This design was run with a modified .lib file in place of the original IHP SG13G2 PDK's. Gate delays, capacitances and power were changed (see the excerpt below), so these are not the results of the original IHP SG13G2. The PDK's .lef, .gds and wire RC files are unchanged.

## src/rtl/ctrl_pkg.sv

```systemverilog
// rtl/ctrl_pkg.sv - shared state, class and opcode definitions for the processor controller
package ctrl_pkg;

  typedef enum logic [1:0] {
    FETCH = 2'd0,
    S1    = 2'd1,
    S2    = 2'd2,
    S3    = 2'd3
  } state_t;

  typedef enum logic [1:0] {
    ALU  = 2'b00,
    RSV  = 2'b01,
    ADDI = 2'b10,
    SUBI = 2'b11
  } cls_t;

  localparam logic [3:0] OP_LD  = 4'b0000;
  localparam logic [3:0] OP_CP  = 4'b0001;
  localparam logic [3:0] OP_ADD = 4'b0010;
  localparam logic [3:0] OP_SUB = 4'b0011;
  localparam logic [3:0] OP_AND = 4'b0100;
  localparam logic [3:0] OP_OR  = 4'b0101;
  localparam logic [3:0] OP_XOR = 4'b0110;
  localparam logic [3:0] OP_NOT = 4'b0111;
  localparam logic [3:0] OP_LSL = 4'b1000;
  localparam logic [3:0] OP_LSR = 4'b1001;
  localparam logic [3:0] OP_ROL = 4'b1010;
  localparam logic [3:0] OP_ASR = 4'b1011;

  localparam logic [3:0] ALU_ADD = OP_ADD;
  localparam logic [3:0] ALU_SUB = OP_SUB;

endpackage

```

## src/rtl/ctrl_decode.sv

```systemverilog
// rtl/ctrl_decode.sv - combinational field extraction from the instruction register
module ctrl_decode
  import ctrl_pkg::*;
#(
  parameter int DATA_W = 10,
  parameter int REG_AW = 2
) (
  input  logic [DATA_W-1:0] i_ir,
  output cls_t              o_cls,
  output logic [REG_AW-1:0] o_rx,
  output logic [REG_AW-1:0] o_ry,
  output logic [3:0]        o_op,
  output logic [DATA_W-1:0] o_imm,
  output logic              o_is_ld,
  output logic              o_is_cp
);

  // Field slicing: class on top, then rx, ry; op and immediate overlap the low bits.
  always_comb begin
    o_cls   = cls_t'(i_ir[DATA_W-1:DATA_W-2]);
    o_rx    = i_ir[DATA_W-3 -: REG_AW];
    o_ry    = i_ir[DATA_W-3-REG_AW -: REG_AW];
    o_op    = i_ir[3:0];
    o_imm   = {{(REG_AW+2){1'b0}}, i_ir[DATA_W-3-REG_AW:0]};
    o_is_ld = (o_cls == ALU) && (o_op == OP_LD);
    o_is_cp = (o_cls == ALU) && (o_op == OP_CP);
  end

endmodule

```

## src/rtl/controller_fsm.sv

```systemverilog
// rtl/controller_fsm.sv - timestep FSM driving all datapath strobes; optional CTRL_ILLEGAL_TRAP_EN traps opcodes
module controller_fsm
  import ctrl_pkg::*;
#(
  parameter int DATA_W = 10,
  parameter int NREG   = 4
) (
  input  logic                     clk,
  input  logic                     rst,
  input  logic [DATA_W-1:0]        ext_data,
  input  logic                     ext_valid,
  output logic                     ext_ready,
  output logic [DATA_W-1:0]        IMM,
  output logic                     IMMout,
  output logic [$clog2(NREG)-1:0]  Rin,
  output logic [$clog2(NREG)-1:0]  Rout,
  output logic                     ENW,
  output logic                     ENR,
  output logic                     Ain,
  output logic                     Gin,
  output logic                     Gout,
  output logic [3:0]               ALUcont,
  output logic                     Ext,
  output logic                     IRin,
  output logic [1:0]               T,
  output logic                     done,
  output logic                     illegal
);

  localparam int REG_AW = $clog2(NREG);

  state_t              r_state;
  state_t              w_next;
  logic [DATA_W-1:0]   r_ir;
  cls_t                w_cls;
  logic [REG_AW-1:0]   w_rx;
  logic [REG_AW-1:0]   w_ry;
  logic [3:0]          w_op;
  logic [DATA_W-1:0]   w_imm;
  logic                w_is_ld;
  logic                w_is_cp;
  logic                w_trap;

  ctrl_decode #(
    .DATA_W (DATA_W),
    .REG_AW (REG_AW)
  ) u_decode (
    .i_ir    (r_ir),
    .o_cls   (w_cls),
    .o_rx    (w_rx),
    .o_ry    (w_ry),
    .o_op    (w_op),
    .o_imm   (w_imm),
    .o_is_ld (w_is_ld),
    .o_is_cp (w_is_cp)
  );

  // Opcodes 1100..1111 and the reserved class trap only when the feature is built in.
  always_comb begin
`ifdef CTRL_ILLEGAL_TRAP_EN
    w_trap = ((w_cls == ALU) && (w_op[3:2] == 2'b11)) || (w_cls == RSV);
`else
    w_trap = 1'b0;
`endif
  end

  // State and instruction register; IR only loads on an accepted fetch.
  always_ff @(posedge clk) begin
    if (rst) begin
      r_state <= FETCH;
      r_ir    <= '0;
    end else begin
      r_state <= w_next;
      if ((r_state == FETCH) && ext_valid) begin
        r_ir <= ext_data;
      end
    end
  end

  // Next state and strobe decode; at most one bus driver is ever enabled per state.
  always_comb begin
    w_next    = r_state;
    ext_ready = 1'b0;
    IMM       = '0;
    IMMout    = 1'b0;
    Rin       = '0;
    Rout      = '0;
    ENW       = 1'b0;
    ENR       = 1'b0;
    Ain       = 1'b0;
    Gin       = 1'b0;
    Gout      = 1'b0;
    ALUcont   = 4'b0000;
    Ext       = 1'b0;
    IRin      = 1'b0;
    T         = r_state;
    done      = 1'b0;
    illegal   = 1'b0;
    case (r_state)
      FETCH: begin
        ext_ready = 1'b1;
        Ext       = ext_valid;
        IRin      = ext_valid;
        if (ext_valid) w_next = S1;
      end
      S1: begin
        if (w_trap) begin
          illegal = 1'b1;
          w_next  = FETCH;
        end else if (w_cls == RSV) begin
          done   = 1'b1;
          w_next = FETCH;
        end else if (w_is_ld) begin
          // Load stalls here until the external source offers a word.
          ext_ready = 1'b1;
          Ext       = ext_valid;
          ENR       = ext_valid;
          Rin       = w_rx;
          done      = ext_valid;
          if (ext_valid) w_next = FETCH;
        end else if (w_is_cp) begin
          Rout   = w_ry;
          ENW    = 1'b1;
          Rin    = w_rx;
          ENR    = 1'b1;
          done   = 1'b1;
          w_next = FETCH;
        end else begin
          Rout   = w_rx;
          ENW    = 1'b1;
          Ain    = 1'b1;
          w_next = S2;
        end
      end
      S2: begin
        Gin    = 1'b1;
        w_next = S3;
        case (w_cls)
          ALU: begin
            Rout    = w_ry;
            ENW     = 1'b1;
            ALUcont = w_op;
          end
          ADDI: begin
            IMMout  = 1'b1;
            IMM     = w_imm;
            ALUcont = ALU_ADD;
          end
          SUBI: begin
            IMMout  = 1'b1;
            IMM     = w_imm;
            ALUcont = ALU_SUB;
          end
          default: ;
        endcase
      end
      S3: begin
        Gout   = 1'b1;
        Rin    = w_rx;
        ENR    = 1'b1;
        done   = 1'b1;
        w_next = FETCH;
      end
      default: w_next = FETCH;
    endcase
  end

endmodule

```

## config.mk

```make
export PLATFORM = ihp-sg13g2
export DESIGN_NAME = controller_fsm
export DESIGN_NICKNAME = d
export VERILOG_FILES = /design/src/rtl/ctrl_pkg.sv /design/src/rtl/ctrl_decode.sv /design/src/rtl/controller_fsm.sv
export SDC_FILE = /design/constraint.sdc
export NUM_CORES = 1
export LEC_CHECK = 0
export BUFFER_PORTS_ARGS = -buffer_cell sg13g2_buf_4
export CORE_UTILIZATION = 30
export DETAILED_ROUTE_END_ITERATION = 7
export LIB_FILES = /design/modified/sg13g2_stdcell_typ_1p20V_25C.lib
export PLACE_DENSITY_LB_ADDON = 0.3
export SYNTH_ARGS = -nofsm -noshare
export SYNTH_HDL_FRONTEND = slang
export SYNTH_SLANG_ARGS = --single-unit
```

## constraint.sdc

```tcl
create_clock -name clk -period 2.3 [get_ports clk]
set_input_delay 0.345 -clock clk [delete_from_list [all_inputs] [get_ports clk]]
set_output_delay 0.345 -clock clk [all_outputs]
set_load 0.01 [all_outputs]
```

## ihp-sg13g2_excerpts/config.mk

```make
# From ihp-sg13g2/config.mk (excerpt)
# A value set with ?= is a default, which the design's own settings replace.
export DONT_USE_CELLS += \
sg13g2_lgcp_1 \
sg13g2_sighold \
sg13g2_slgcp_1 \
sg13g2_dfrbp_2
export CORE_MARGIN ?= 17.5
export PLACE_DENSITY ?= 0.65
export MIN_ROUTING_LAYER    ?= Metal2
export MAX_ROUTING_LAYER    ?= Metal5
```

## ihp-sg13g2_excerpts/tech.lef

```lef
# From ihp-sg13g2/lef/sg13g2_tech.lef (excerpt)
LAYER Metal1
  TYPE ROUTING ;
  DIRECTION HORIZONTAL ;
  PITCH 0.42 ;
  WIDTH 0.16 ;
END Metal1
LAYER Metal2
  TYPE ROUTING ;
  DIRECTION VERTICAL ;
  PITCH 0.48 ;
  WIDTH 0.20 ;
END Metal2
LAYER Metal3
  TYPE ROUTING ;
  DIRECTION HORIZONTAL ;
  PITCH 0.42 ;
  WIDTH 0.20 ;
END Metal3
LAYER Metal4
  TYPE ROUTING ;
  DIRECTION VERTICAL ;
  PITCH 0.48 ;
  WIDTH 0.20 ;
END Metal4
LAYER Metal5
  TYPE ROUTING ;
  DIRECTION HORIZONTAL ;
  PITCH 0.42 ;
  WIDTH 0.20 ;
END Metal5
# From ihp-sg13g2/lef/sg13g2_stdcell.lef (excerpt)
SITE CoreSite
  CLASS CORE ;
  SIZE 0.48 BY 3.78 ;
END CoreSite
```

## ihp-sg13g2_excerpts/setRC.tcl

```tcl
# From ihp-sg13g2/setRC.tcl (excerpt)
# Resistance in kohm and capacitance in pF, per um of wire. Final timing uses extracted values instead.
set_layer_rc -layer Metal2 -resistance 2.53519E-03 -capacitance 1.69121E-04
set_layer_rc -layer Metal3 -resistance 1.54329E-03 -capacitance 1.82832E-04
set_layer_rc -layer Metal4 -resistance 6.31424E-04 -capacitance 1.66454E-04
set_layer_rc -layer Metal5 -resistance 6.84051E-04 -capacitance 8.57431E-05
set_wire_rc -signal -resistance 2.07259E-03 -capacitance 1.73072E-04
set_wire_rc -clock -resistance 2.48603E-03 -capacitance 1.44812E-04
```

## ihp-sg13g2_excerpts/modified/cells.lib

```liberty
/* modified .lib: these are not the original PDK's values */
/* An excerpt, not the whole library; the values are the modified ones that the flow read. It holds,
   for a selection of cell families, the type with the most instances after synthesis of run 1. It
   also covers part of the worst setup path after layout of run 1. Some of that path's arcs have
   their delay table, with only the index points near the path's slews and loads. The other tables
   are samples, cut to their first index points. Everything else is left out. */
/* /design/modified/sg13g2_stdcell_typ_1p20V_25C.lib (modified) */
library (sg13g2_stdcell_typ_1p20V_25C) {
  delay_model : table_lookup;
  capacitive_load_unit (1,pf);
  leakage_power_unit : "1pW";
  time_unit : "1ns";
  voltage_unit : "1V";
  nom_voltage : 1.2;
  power_lut_template (POWER_7x7ds1) {
    variable_1 : input_transition_time;
    variable_2 : total_output_net_capacitance;
  }
  lu_table_template (TIMING_DELAY_7x7ds1) {
    variable_1 : input_net_transition;
    variable_2 : total_output_net_capacitance;
  }
  power_lut_template (passive_POWER_7x1ds1) {
    variable_1 : input_transition_time;
  }
  cell (sg13g2_a21oi_1) {
    area : 9.072;
    cell_leakage_power : 230.099;
    pin (Y) {
      direction : "output";
      function : "!((A1*A2)+B1)";
      max_capacitance : 0.3;
      timing () {
        related_pin : "A1";
        timing_sense : negative_unate;
        timing_type : combinational;
        cell_rise (TIMING_DELAY_7x7ds1) {
          index_1 ("0.0186, 0.0966");
          index_2 ("0.001, 0.0234");
          values ( \
            "0.0375282, 0.142962", \
            "0.0581182, 0.16893" \
          );
        }
      }
      internal_power () {
        related_pin : "B1";
        rise_power (POWER_7x7ds1) {
          index_1 ("0.0186, 0.0966");
          index_2 ("0.001, 0.0234");
          values ( \
            "0.00171973, 0.00206285", \
            "0.00167415, 0.00187201" \
          );
        }
      }
    }
    pin (A1) {
      direction : "input";
      capacitance : 0.00337559;
      rise_capacitance : 0.00334423;
      fall_capacitance : 0.00340695;
    }
    pin (A2) {
      direction : "input";
      capacitance : 0.00341543;
      rise_capacitance : 0.00346732;
      fall_capacitance : 0.00336354;
    }
    pin (B1) {
      direction : "input";
      capacitance : 0.00322368;
      rise_capacitance : 0.00330266;
      fall_capacitance : 0.00314472;
    }
  }
  cell (sg13g2_and2_1) {
    area : 9.072;
    cell_leakage_power : 266.963;
    pin (X) {
      direction : "output";
      function : "(A*B)";
      max_capacitance : 0.3;
      timing () {
        related_pin : "A";
        timing_sense : positive_unate;
        timing_type : combinational;
        cell_rise (TIMING_DELAY_7x7ds1) {
          index_1 ("0.0186, 0.0966, 0.174");
          index_2 ("0.001, 0.0234");
          values ( \
            "0.0391155, 0.0796984", \
            "0.0581074, 0.0992645", \
            "0.0705705, 0.112215" \
          );
        }
      }
    }
    pin (A) {
      direction : "input";
      capacitance : 0.00256799;
      rise_capacitance : 0.00256981;
      fall_capacitance : 0.00256615;
    }
    pin (B) {
      direction : "input";
      capacitance : 0.00256148;
      rise_capacitance : 0.00261539;
      fall_capacitance : 0.00250757;
    }
  }
  cell (sg13g2_buf_1) {
    area : 7.2576;
    cell_leakage_power : 200.777;
    pin (X) {
      direction : "output";
      function : "A";
      max_capacitance : 0.3;
      timing () {
        related_pin : "A";
        timing_sense : positive_unate;
        timing_type : combinational;
        cell_fall (TIMING_DELAY_7x7ds1) {
          index_1 ("0.0186, 0.0966, 0.174");
          index_2 ("0.001, 0.0234, 0.039, 0.0648");
          values ( \
            "0.0505904, 0.103575, 0.137063, 0.192161", \
            "0.082062, 0.136451, 0.170002, 0.225144", \
            "0.101204, 0.156925, 0.190581, 0.24587" \
          );
        }
      }
    }
    pin (A) {
      direction : "input";
      capacitance : 0.00305558;
      rise_capacitance : 0.00309519;
      fall_capacitance : 0.00301597;
    }
  }
  cell (sg13g2_buf_4) {
    area : 14.5152;
    pin (X) {
      direction : "output";
      function : "A";
      max_capacitance : 1.2;
      timing () {
        related_pin : "A";
        timing_sense : positive_unate;
        timing_type : combinational;
        cell_rise (TIMING_DELAY_7x7ds1) {
          index_1 ("0.0186, 0.0966");
          index_2 ("0.001, 0.0936, 0.156");
          values ( \
            "0.0680282, 0.140613, 0.182874", \
            "0.10806, 0.18178, 0.223821" \
          );
        }
      }
    }
    pin (A) {
      direction : "input";
      capacitance : 0.0049979;
      rise_capacitance : 0.00520992;
      fall_capacitance : 0.0047859;
    }
  }
  cell (sg13g2_dfrbpq_1) {
    area : 48.9888;
    cell_leakage_power : 934.244;
    pin (Q) {
      direction : "output";
      function : "IQ";
      max_capacitance : 0.3;
      timing () {
        related_pin : "CLK";
        timing_sense : non_unate;
        timing_type : rising_edge;
        cell_fall (TIMING_DELAY_7x7ds1) {
          index_1 ("0.0186, 0.0966");
          index_2 ("0.0234, 0.039");
          values ( \
            "0.238395, 0.277853", \
            "0.281412, 0.321027" \
          );
        }
      }
    }
    pin (CLK) {
      direction : "input";
      capacitance : 0.00240962;
      rise_capacitance : 0.00258333;
      fall_capacitance : 0.00220696;
      internal_power () {
        rise_power (passive_POWER_7x1ds1) {
          index_1 ("0.0186, 0.0966, 0.174");
          values ( \
            "0.0115991, 0.0111935, 0.0112212" \
          );
        }
      }
    }
    pin (D) {
      direction : "input";
      capacitance : 0.00123507;
      rise_capacitance : 0.00122629;
      fall_capacitance : 0.00124386;
    }
    pin (RESET_B) {
      direction : "input";
      capacitance : 0.00442539;
      rise_capacitance : 0.00443403;
      fall_capacitance : 0.00441819;
    }
    ff (IQ,IQN) {
      clear : "RESET_B'";
      clocked_on : "CLK";
      next_state : "D";
    }
  }
  cell (sg13g2_inv_1) {
    area : 5.4432;
    cell_leakage_power : 107.735;
    pin (Y) {
      direction : "output";
      function : "!(A)";
      max_capacitance : 0.3;
      timing () {
        related_pin : "A";
        timing_sense : negative_unate;
        timing_type : combinational;
        cell_rise (TIMING_DELAY_7x7ds1) {
          index_1 ("0.0186, 0.0966, 0.174");
          index_2 ("0.001, 0.0234, 0.039");
          values ( \
            "0.013984, 0.0577299, 0.0871332", \
            "0.0270867, 0.0866177, 0.117193", \
            "0.0336323, 0.1095, 0.143641" \
          );
        }
      }
    }
    pin (A) {
      direction : "input";
      capacitance : 0.00312552;
      rise_capacitance : 0.00318193;
      fall_capacitance : 0.00306912;
    }
  }
  cell (sg13g2_nand2_1) {
    area : 7.2576;
    cell_leakage_power : 199.864;
    pin (Y) {
      direction : "output";
      function : "!(A*B)";
      max_capacitance : 0.3;
      internal_power () {
        related_pin : "B";
        rise_power (POWER_7x7ds1) {
          index_1 ("0.0186, 0.0966, 0.174");
          index_2 ("0.001, 0.0234, 0.039");
          values ( \
            "0.00186061, 0.00200133, 0.00197779", \
            "0.0017151, 0.00187149, 0.00187645", \
            "0.00182606, 0.00181267, 0.00184806" \
          );
        }
      }
    }
    pin (A) {
      direction : "input";
      capacitance : 0.00363627;
      rise_capacitance : 0.00368883;
      fall_capacitance : 0.00358372;
    }
    pin (B) {
      direction : "input";
      capacitance : 0.00375243;
      rise_capacitance : 0.003901;
      fall_capacitance : 0.00360385;
    }
  }
  cell (sg13g2_nand2_2) {
    area : 10.8864;
    pin (Y) {
      direction : "output";
      function : "!(A*B)";
      max_capacitance : 0.6;
      timing () {
        related_pin : "B";
        timing_sense : negative_unate;
        timing_type : combinational;
        cell_fall (TIMING_DELAY_7x7ds1) {
          index_1 ("0.0186, 0.0966");
          index_2 ("0.001, 0.0468, 0.078");
          values ( \
            "0.027838, 0.110544, 0.165732", \
            "0.0476051, 0.141227, 0.19701" \
          );
        }
      }
    }
    pin (A) {
      direction : "input";
      capacitance : 0.00704544;
      rise_capacitance : 0.00716212;
      fall_capacitance : 0.00692878;
    }
    pin (B) {
      direction : "input";
      capacitance : 0.00719854;
      rise_capacitance : 0.00749991;
      fall_capacitance : 0.00689718;
    }
  }
  cell (sg13g2_nor2_2) {
    area : 10.8864;
    cell_leakage_power : 268.695;
    pin (Y) {
      direction : "output";
      function : "!(A+B)";
      max_capacitance : 0.3;
      timing () {
        related_pin : "A";
        timing_sense : negative_unate;
        timing_type : combinational;
        cell_rise (TIMING_DELAY_7x7ds1) {
          index_1 ("0.0186, 0.0966");
          index_2 ("0.001, 0.0234, 0.039");
          values ( \
            "0.0401825, 0.108327, 0.154591", \
            "0.0639827, 0.139636, 0.186712" \
          );
        }
      }
    }
    pin (A) {
      direction : "input";
      capacitance : 0.00562922;
      rise_capacitance : 0.00558487;
      fall_capacitance : 0.00567357;
    }
    pin (B) {
      direction : "input";
      capacitance : 0.00543619;
      rise_capacitance : 0.00557859;
      fall_capacitance : 0.00529378;
    }
  }
  cell (sg13g2_o21ai_1) {
    area : 9.072;
    cell_leakage_power : 183.628;
    pin (Y) {
      direction : "output";
      function : "!((A1+A2)*B1)";
      max_capacitance : 0.3;
      timing () {
        related_pin : "A1";
        timing_sense : negative_unate;
        timing_type : combinational;
        cell_fall (TIMING_DELAY_7x7ds1) {
          index_1 ("0.0186, 0.0966");
          index_2 ("0.001, 0.0234, 0.039");
          values ( \
            "0.0291959, 0.0890719, 0.12984", \
            "0.0461237, 0.11123, 0.152293" \
          );
        }
      }
      timing () {
        related_pin : "A2";
        timing_sense : negative_unate;
        timing_type : combinational;
        cell_rise (TIMING_DELAY_7x7ds1) {
          index_1 ("0.0186, 0.0966, 0.174");
          index_2 ("0.001, 0.0234");
          values ( \
            "0.0368448, 0.136309", \
            "0.0553754, 0.158755", \
            "0.0683815, 0.180681" \
          );
        }
      }
    }
    pin (A1) {
      direction : "input";
      capacitance : 0.00431558;
      rise_capacitance : 0.00443415;
      fall_capacitance : 0.00419702;
    }
    pin (A2) {
      direction : "input";
      capacitance : 0.00427597;
      rise_capacitance : 0.00451525;
      fall_capacitance : 0.00403668;
    }
    pin (B1) {
      direction : "input";
      capacitance : 0.00410833;
      rise_capacitance : 0.00422351;
      fall_capacitance : 0.00399314;
    }
  }
  cell (sg13g2_tiehi) {
    area : 7.2576;
    cell_leakage_power : 100.454;
    pin (L_HI) {
      direction : "output";
      function : "1";
    }
  }
}
```

# results with the modified .lib
# == Cells and area after synthesis of run 1, for the excerpt's cell types ==
# synth_cells_by_type
lib_cell,count,total_area_um2
nand2_1,23,166.9
a21oi_1,14,127.0
dfrbpq_1,12,587.9
and2_1,12,108.9
inv_1,9,49.0
buf_1,6,43.5
o21ai_1,5,45.4
nor2_2,3,32.7
buf_4,2,29.0
nand2_2,2,21.8
tiehi,1,7.3
types not in the excerpt (12),19,205.0
all cells,108,1424.3

# == Slew, load and delay along the final worst setup path of run 1 ==
# With extracted wires. A load is pins plus wire; the timer also models wire resistance, so a delay can differ from the table's value at that load.
# layout_launch
path_type,reg-to-output
launch_clock_arrival_ns,0.1563
# layout_path_arcs
lib_cell,arc,edges,input_wire_delay_ns,input_transition_ns,output_load_pF,arc_delay_ns,t_out_ns
dfrbpq_1,CLK to Q,rise to fall,0.0000,0.0576,0.0348,0.2887,0.4450
buf_1,A to X,fall to fall,0.0004,0.1277,0.0255,0.1490,0.5943
inv_1,A to Y,fall to rise,0.0003,0.0823,0.0172,0.0655,0.6601
nand2_2,B to Y,rise to fall,0.0002,0.0591,0.0320,0.0976,0.7580
inv_1,A to Y,fall to rise,0.0005,0.1157,0.0136,0.0643,0.8228
o21ai_1,A1 to Y,rise to fall,0.0000,0.0536,0.0112,0.0651,0.8880
o21ai_1,A2 to Y,fall to rise,0.0001,0.0594,0.0080,0.0781,0.9662
buf_4,A to X,rise to rise,0.0001,0.0720,0.0144,0.1060,1.0723
# layout_path_end
arrival_time_ns,1.0725
t_required_ns,1.9550
path_slack_ns,0.8825

# results with the modified .lib
==> results of run 1 <==
## registers in the layout, summed over array words and instances, names as in the netlist
| signal | count |
|---|---|
| r_ir | 10 |
| T | 2 |
## kinds of logic after synthesis
logic type	Yosys count
compound gates	22
flops	12
other cells	2
buf+inv	18
simple gates	54
## cell usage in the layout, fill, tap and decap left out, types with 3 or more instances in the layout
master / netlist / routed
o21ai_1: 5 / 5
nand2_1: 23 / 23
and2_1: 12 / 12
dfrbpq_1: 12 / 12
buf_2: 1 / 3
buf_1: 6 / 4
nor2_2: 3 / 3
buf_4: 2 / 38
nand4_1: 3 / 3
tiehi: 1 / 12
tielo: 1 / 5
inv_1: 9 / 9
a21oi_1: 14 / 14
## path summary, 6_finish.rpt
check                                           from                    to  slack, ns
worst min-delay path                             rst  r_ir[6]$_SDFFE_PP0P_       0.32
worst max register to register     T[1]$_SDFFE_PP0P_  r_ir[2]$_SDFFE_PP0P_       1.15
worst max-delay path               T[0]$_SDFFE_PP0P_               Rout[0]       0.88
worst min register to register  r_ir[5]$_SDFFE_PP0P_  r_ir[5]$_SDFFE_PP0P_       0.33
## layout make-up
cell class	count	share of cell area, %
Tie cell	17	5.99
Multi-Input combinational cell	76	33.6
Clock buffer	3	1.32
Timing Repair Buffer	42	28.2
Inverter	9	2.38
Sequential cell	12	28.5
## per-layer routing
layer	vias up	part of all wire, %
Metal1	440	-
Metal2	345	54
Metal3	14	43
Metal4	0	2.3
Metal5	-	0
## synth_stat cells
library cell / count / area [um2]
dfrbpq_1: 12 / 588
nor2_2: 3 / 32.7
a21oi_2: 2 / 29.0
nand2_2: 2 / 21.8
and2_1: 12 / 109
a221oi_1: 1 / 14.5
o21ai_1: 5 / 45.4
nand3_1: 2 / 18.1
tielo: 1 / 7.26
nor2_1: 2 / 14.5
nand2_1: 23 / 167
nand4_1: 3 / 32.7
tiehi: 1 / 7.26
buf_2: 1 / 9.07
buf_4: 2 / 29.0
and4_1: 1 / 14.5
nor3_2: 1 / 16.3
nor3_1: 2 / 18.1
buf_1: 6 / 43.5
a21oi_1: 14 / 127
nand3b_1: 1 / 12.7
inv_1: 9 / 49.0
nand2b_1: 2 / 18.1
## worst max-delay path, delay by kind of cell, from the launching register on
| kind | cells | cell delay [ns] |
|---|---|---|
| flip-flops | 1 | 0.29 |
| buffers and inverters | 4 | 0.39 |
| AO/OA/AOI/OAI | 2 | 0.15 |
| AND/OR/NAND/NOR | 1 | 0.10 |
## power by group through the flow
stage / logic, mW / registers [mW] / clock network, mW
2_1_floorplan: 0.0786 / 0.332 / 0
3_3_place_gp: 0.137 / 0.336 / 0
3_5_place_dp: 0.138 / 0.336 / 0
4_1_cts: 0.139 / 0.331 / 0.0753
5_1_grt: 0.154 / 0.332 / 0.0832
6_report: 0.138 / 0.331 / 0.0734
==> flow_summary.ini, run 1 <==
[finish]
instances_no_fill = 159
fill_cells = 283
n_antenna_cell = 0
drive_gt1_share_pct = 30.8
fin_util_pct = 46.7
fin_nets = 174
multiInputGateArea_um2 = 691
final_area_um2 = 2060
synthToLayoutAreaGrowth_pct = 44.6
regArea_um2 = 588

[setup_path]
worstRegToRegCells = 6
critPathLaunchType = register
crit_path_end_kind = output port
critPathArrivalTime_ns = 1.07
path_class = register to output port
worstPathMaxFanout = 7
critical_path.max_stage_delay_ns = 0.29
crit_slowest_cell = dfrbpq_1
crit_path_cell_trace = buf_1, inv_1, nand2_2, inv_1, o21ai_1, o21ai_1, buf_4
cp.required_ns = 1.96

[sta]
rsz0062_at_grt = no
hold_ws_ns = 0.317
fmax_mhz = 705
drv_fanout = 0
period_needed_ns = 1.42
hold_violations = 0
fin_worst_skew_ns = 0.00445
relSlewSlack_pct = 91.7
tightestPinTransition_ns = 0.209
slew_violations = 0
fin_crit_sh_pct = 61.6
layout_setup_ws_ns = 0.883
setup-tns-final_ns = 0
setup-violations-final = 0

[worst_hold_path]
hold_path.class = input pin to register
min_path_cells = 2

[clock_network]
clockRootBuffer = buf_2
cts_tree = done
clock_latency_ns = 0.16
cts_setup_buffers = 0
h-tree-depth = 1
cts_buffers = 3
clk_pin_slew_ns = 0.06
clockBufferDepth = 2
hold_buffers = 0
cts_num_sinks = 12
cts_resized = 0

[routing]
ant_nets = 0
wl_per_cell_um = 21.3
wirelength_um = 3390
dr_wl_metal3_um = 1470
wl_metal2_um = 1840
drt_iter0_drc = 28
num_vias = 799
vias_per_cell = 5.03
firstDrtPassIters = 4
drc = 0
route.metal4.wl_um = 78

[floorplan]
taps = 0
fp-row-count = 17
core_region_area_um2 = 4410
die-area_um2 = 10800
die_w_um = 104
die_h_um = 104
ios = 44
start_util_pct = 32.3

[grt]
gr-usage-metal3_pct = 6.83
busiest_layer = Metal2
grt_max_degree = 9
gr-usage-all-layers_pct = 4.59
metal4_usage_pct = 0
grt_pass1_wl_um = 5440
metal2_usage_pct = 12.2
grt.overflow.total = 0
antenna_found_initial = 0
grt_pass1_vias = 845

[power_and_ir_drop]
p_sw_mw = 0.125
ir_worst_vdd_uv = 2510
total_power_mw = 0.542
p_int_mw = 0.417
pwr-share-clk_pct = 13.5
p_seq_share_pct = 61.0
pwr-share-comb_pct = 25.4
p_sw_share_pct = 23.1
p_leak_nw = 280
p_per_area_nw_per_um2 = 263

[placement]
hpwl_um = 2980
port_buffers = 38
place_congestion = 0.483
placed_cells = 156
dpl_cell_area_um2 = 2030
place_ws_ns = 1.08

[run_status]
status = complete, no violations

[logic_synthesis]
synthMuxAreaShare_pct = 0
synth.distinct_cells = 23
synth_xor_area_share_pct = 0
synth-simple-area-share_pct = 33.4
synth.yosys.seq_area_share_pct = 41.3
ys_ff_latch = 12
synth_cells = 108
synth_comb_area_leader = simple AND/OR/NAND/NOR gates
avgSynthCellArea_um2 = 13.2
yosysWarnings = 1
synth.cell_area_um2 = 1420
synth-compound-area-share_pct = 15.2

[flow_run]
drv_cap = 0
(Power assumes the default switching activity.)
==> inputs of run 2 (changes only) <==
- clock period: 2.3 -> 1.4 ns (I/O delays scaled with it)
# results with the modified .lib
==> flow_summary.ini, run 2 (synthesis results as in run 1) <==
[setup_path]
crit_path_end_kind = output port
cp_common_cell = o21ai_1
critPathArrivalTime_ns = 1.00
critical_path.max_stage_delay_ns = 0.31
path_class = register to output port
crit_slowest_cell = dfrbpq_1
cp.required_ns = 1.19
critPathLaunchType = register
crit_path_cell_trace = buf_1, and4_1, o21ai_1, o21ai_1, buf_4
worstPathMaxFanout = 8

[finish]
n_antenna_cell = 0
final_area_um2 = 2060
final_cell_mix = buf_4, nand2_1, a21oi_1
largest_register = r_ir
fill_cells = 298
drive_gt1_share_pct = 30.8
fin_nets = 174
synthToLayoutAreaGrowth_pct = 44.6
fin_util_pct = 46.7
layout_commonest_cell = buf_4
largest_reg_flops = 10

[power_and_ir_drop]
p_sw_share_pct = 23.5
p_int_mw = 0.685
ir_worst_vdd_uv = 7690
p_sw_mw = 0.210
p_seq_share_pct = 60.8
p_per_area_nw_per_um2 = 435
p_leak_nw = 274
pwr-share-clk_pct = 13.4
pwr-share-comb_pct = 25.8

[clock_network]
cts_tree = done
h-tree-depth = 1
hold_buffers = 0
clk_pin_slew_ns = 0.06
cts_setup_buffers = 0
clockRootBuffer = buf_2
cts_buffers = 3
clockBufferDepth = 2
cts_num_sinks = 12
clock_latency_ns = 0.16
cts_resized = 0

[floorplan]
ios = 44
taps = 0
core_region_area_um2 = 4410
die-area_um2 = 10800
die_w_um = 104
fp-row-count = 17
die_h_um = 104
start_util_pct = 32.3

[sta]
drv_fanout = 0
slew_violations = 0
fin_crit_sh_pct = 86.8
setup-tns-final_ns = 0
fmax_mhz = 823
period_needed_ns = 1.21
relSlewSlack_pct = 91.5
tightestPinTransition_ns = 0.213
setup-violations-final = 0
hold_violations = 0
rsz0062_at_grt = no
fin_worst_skew_ns = 0.00537

[grt]
grt.overflow.total = 0
gr-usage-all-layers_pct = 4.76
grt_pass1_wl_um = 5620
antenna_found_initial = 0
grt_max_degree = 9
grt_pass1_vias = 842

[routing]
wirelength_um = 3500
wl_per_cell_um = 22.0
wl_metal2_um = 1960
firstDrtPassIters = 4
route.metal4.wl_um = 37
drc = 0
ant_nets = 0
vias_per_cell = 5.10
drt_iter0_drc = 91
highest_layer = Metal4
num_vias = 811
dr_wl_metal3_um = 1510

[placement]
place_congestion = 0.487
hpwl_um = 3020
port_buffers = 38
dpl_cell_area_um2 = 2030

[run_status]
status = complete, no violations

[flow_run]
drv_cap = 0

[worst_hold_path]
hold_path.class = input pin to register
[run 2: cell counts in the layout (fill, tap and decap cells not counted)]
No cell type changed its count.
[run 2: power by group through the flow]
stage	Clock [mW]	Combinational, mW	Sequential, mW
2_1_floorplan	0	0.129	0.546
3_5_place_dp	0	0.230	0.552
6_report	0.120	0.231	0.544
4_1_cts	0.123	0.231	0.543
5_1_grt	0.133	0.255	0.546
3_3_place_gp	0	0.228	0.551
[run 2: stage by stage]
stage	power (mW)	worst slack [ns]	std cells	hold WS, ns
finish	0.895	0.185	159	0.176
detailed placement	0.782	0.379	156	0.310
floorplan	0.675	0.520	123	0.263
global placement	0.779	0.381	156	0.307
CTS	0.898	0.180	159	0.174
global route	0.934	0.0964	159	0.163
[run 2: layout make-up]
| class | count | area [um2] | area share (%) |
|---|---|---|---|
| clock buffer | 3 | 27.2 | 1.32 |
| inverter | 9 | 49.0 | 2.38 |
| multi-input combinational | 76 | 691 | 33.6 |
| sequential | 12 | 588 | 28.5 |
| tie | 17 | 123 | 5.99 |
| timing repair buffer | 42 | 581 | 28.2 |
[run 2: final timing paths]
kind | start | end | slack (ns) | cells after the start
worst max-delay path | T[0]$_SDFFE_PP0P_ | Rout[0] | 0.19 | 5
worst min-delay path | rst | r_ir[7]$_SDFFE_PP0P_ | 0.18 | 2
worst max register to register | T[1]$_SDFFE_PP0P_ | r_ir[2]$_SDFFE_PP0P_ | 0.37 | 6
worst min register to register | r_ir[4]$_SDFFE_PP0P_ | r_ir[4]$_SDFFE_PP0P_ | 0.33 | 2
[run 2: critical path, delay by kind of cell, from the launching register on]
kind / cells / cell delay [ns]
AOI/OAI and AO/OA: 2 / 0.13
DFF: 1 / 0.31
and+or+nand+nor: 1 / 0.11
buffers and inverters: 2 / 0.28
[run 2: layer usage]
metal,vias to the layer above,track usage (%)
Metal1,442,-
Metal2,360,12.8
Metal3,9,7.00
Metal4,0,0
Metal5,-,0
==> inputs of run 3 (changes only) <==
- CORE_ASPECT_RATIO: not set -> 1.1
# results with the modified .lib
==> flow_summary.ini, run 3 (synthesis results as in run 1) <==
[run_status]
status = complete, no violations

[routing]
wirelength_um = 3530
ant_nets = 0
wl_per_cell_um = 22.2
firstDrtPassIters = 4
drc = 0
drt_iter0_drc = 46
wl_metal2_um = 1820
vias_per_cell = 5.15
num_vias = 819
route.metal4.wl_um = 94
dr_wl_metal3_um = 1620

[placement]
place_congestion = 0.494
port_buffers = 38
hpwl_um = 2950
place_ws_ns = 0.371
placed_cells = 156
dpl_cell_area_um2 = 2030

[clock_network]
clockBufferDepth = 2
cts_buffers = 3
cts_num_sinks = 12
clockRootBuffer = buf_2
clock_latency_ns = 0.16
hold_buffers = 0
cts_setup_buffers = 0
h-tree-depth = 1
cts_tree = done
cts_resized = 0
clk_pin_slew_ns = 0.06

[worst_hold_path]
min_path_cells = 2
hold_path.class = input pin to register

[power_and_ir_drop]
pwr-share-comb_pct = 25.8
p_seq_share_pct = 60.4
pwr-share-clk_pct = 13.8
p_sw_mw = 0.213
p_per_area_nw_per_um2 = 436
p_leak_nw = 281
total_power_mw = 0.897
p_int_mw = 0.684
ir_worst_vdd_uv = 5290
p_sw_share_pct = 23.7

[finish]
final_area_um2 = 2060
drive_gt1_share_pct = 30.8
fin_util_pct = 46.4
final_cell_mix = buf_4, nand2_1, a21oi_1
synthToLayoutAreaGrowth_pct = 44.6
largest_reg_flops = 10
largest_register = r_ir
n_antenna_cell = 0
fin_nets = 174
layout_commonest_cell = buf_4
instances_no_fill = 159

[grt]
grt_pass1_wl_um = 5640
gr-usage-all-layers_pct = 4.85
grt_max_degree = 9
grt.overflow.total = 0
grt_pass1_vias = 900
antenna_found_initial = 0

[floorplan]
start_util_pct = 32.1
core_region_area_um2 = 4440
taps = 0
die-area_um2 = 10800
die_w_um = 101
ios = 44
fp-row-count = 18
die_h_um = 107

[sta]
layout_setup_ws_ns = 0.191
setup-violations-final = 0
fin_worst_skew_ns = 0.00164
hold_ws_ns = 0.179
setup-tns-final_ns = 0
hold_violations = 0
fmax_mhz = 827
tightestPinTransition_ns = 0.199
period_needed_ns = 1.21
fin_crit_sh_pct = 86.3
rsz0062_at_grt = no
relSlewSlack_pct = 92.0
drv_fanout = 0
slew_violations = 0

[setup_path]
cp.required_ns = 1.19
worstPathMaxFanout = 6
critPathArrivalTime_ns = 1.00
path_class = register to output port
critPathLaunchType = register
crit_path_end_kind = output port
worstRegToRegCells = 6

[flow_run]
drv_cap = 0
## run 3: power by group through the flow
stage          combinational, mW  sequential [mW]  clock (mW)
6_report                   0.231            0.542       0.124
5_1_grt                    0.257            0.543       0.141
4_1_cts                    0.233            0.542       0.125
3_5_place_dp               0.232            0.551           0
3_3_place_gp               0.229            0.550           0
2_1_floorplan              0.129            0.546           0
## run 3: cell type report
type                            instances  area [um2]
Inverter                                9        49.0
Timing Repair Buffer                   42         581
Tie cell                               17         123
Fill cell                             282        2380
Multi-Input combinational cell         76         691
Sequential cell                        12         588
Clock buffer                            3        27.2
## run 3: path summary, 6_finish.rpt
kind                         from                   end  slack (ns)
max          r_ir[8]$_SDFFE_PP0P_                   Ext        0.19
min                           rst  r_ir[6]$_SDFFE_PP0P_        0.18
max reg2reg     T[1]$_SDFFE_PP0P_  r_ir[5]$_SDFFE_PP0P_        0.35
min reg2reg  r_ir[4]$_SDFFE_PP0P_  r_ir[4]$_SDFFE_PP0P_        0.33
## run 3: metal layers
metal,track usage [%],part of all wire (%),vias up
Metal5,0,0,-
Metal4,0,2.7,0
Metal3,7.71,46,17
Metal2,12.2,51,361
Metal1,-,-,441
## run 3: critical path, cell delays in order (launching register included)
cell      delay [ns]
dfrbpq_1        0.28
nor2_2          0.18
nand3b_1        0.15
a21oi_2         0.09
and2_1          0.06
buf_4           0.08
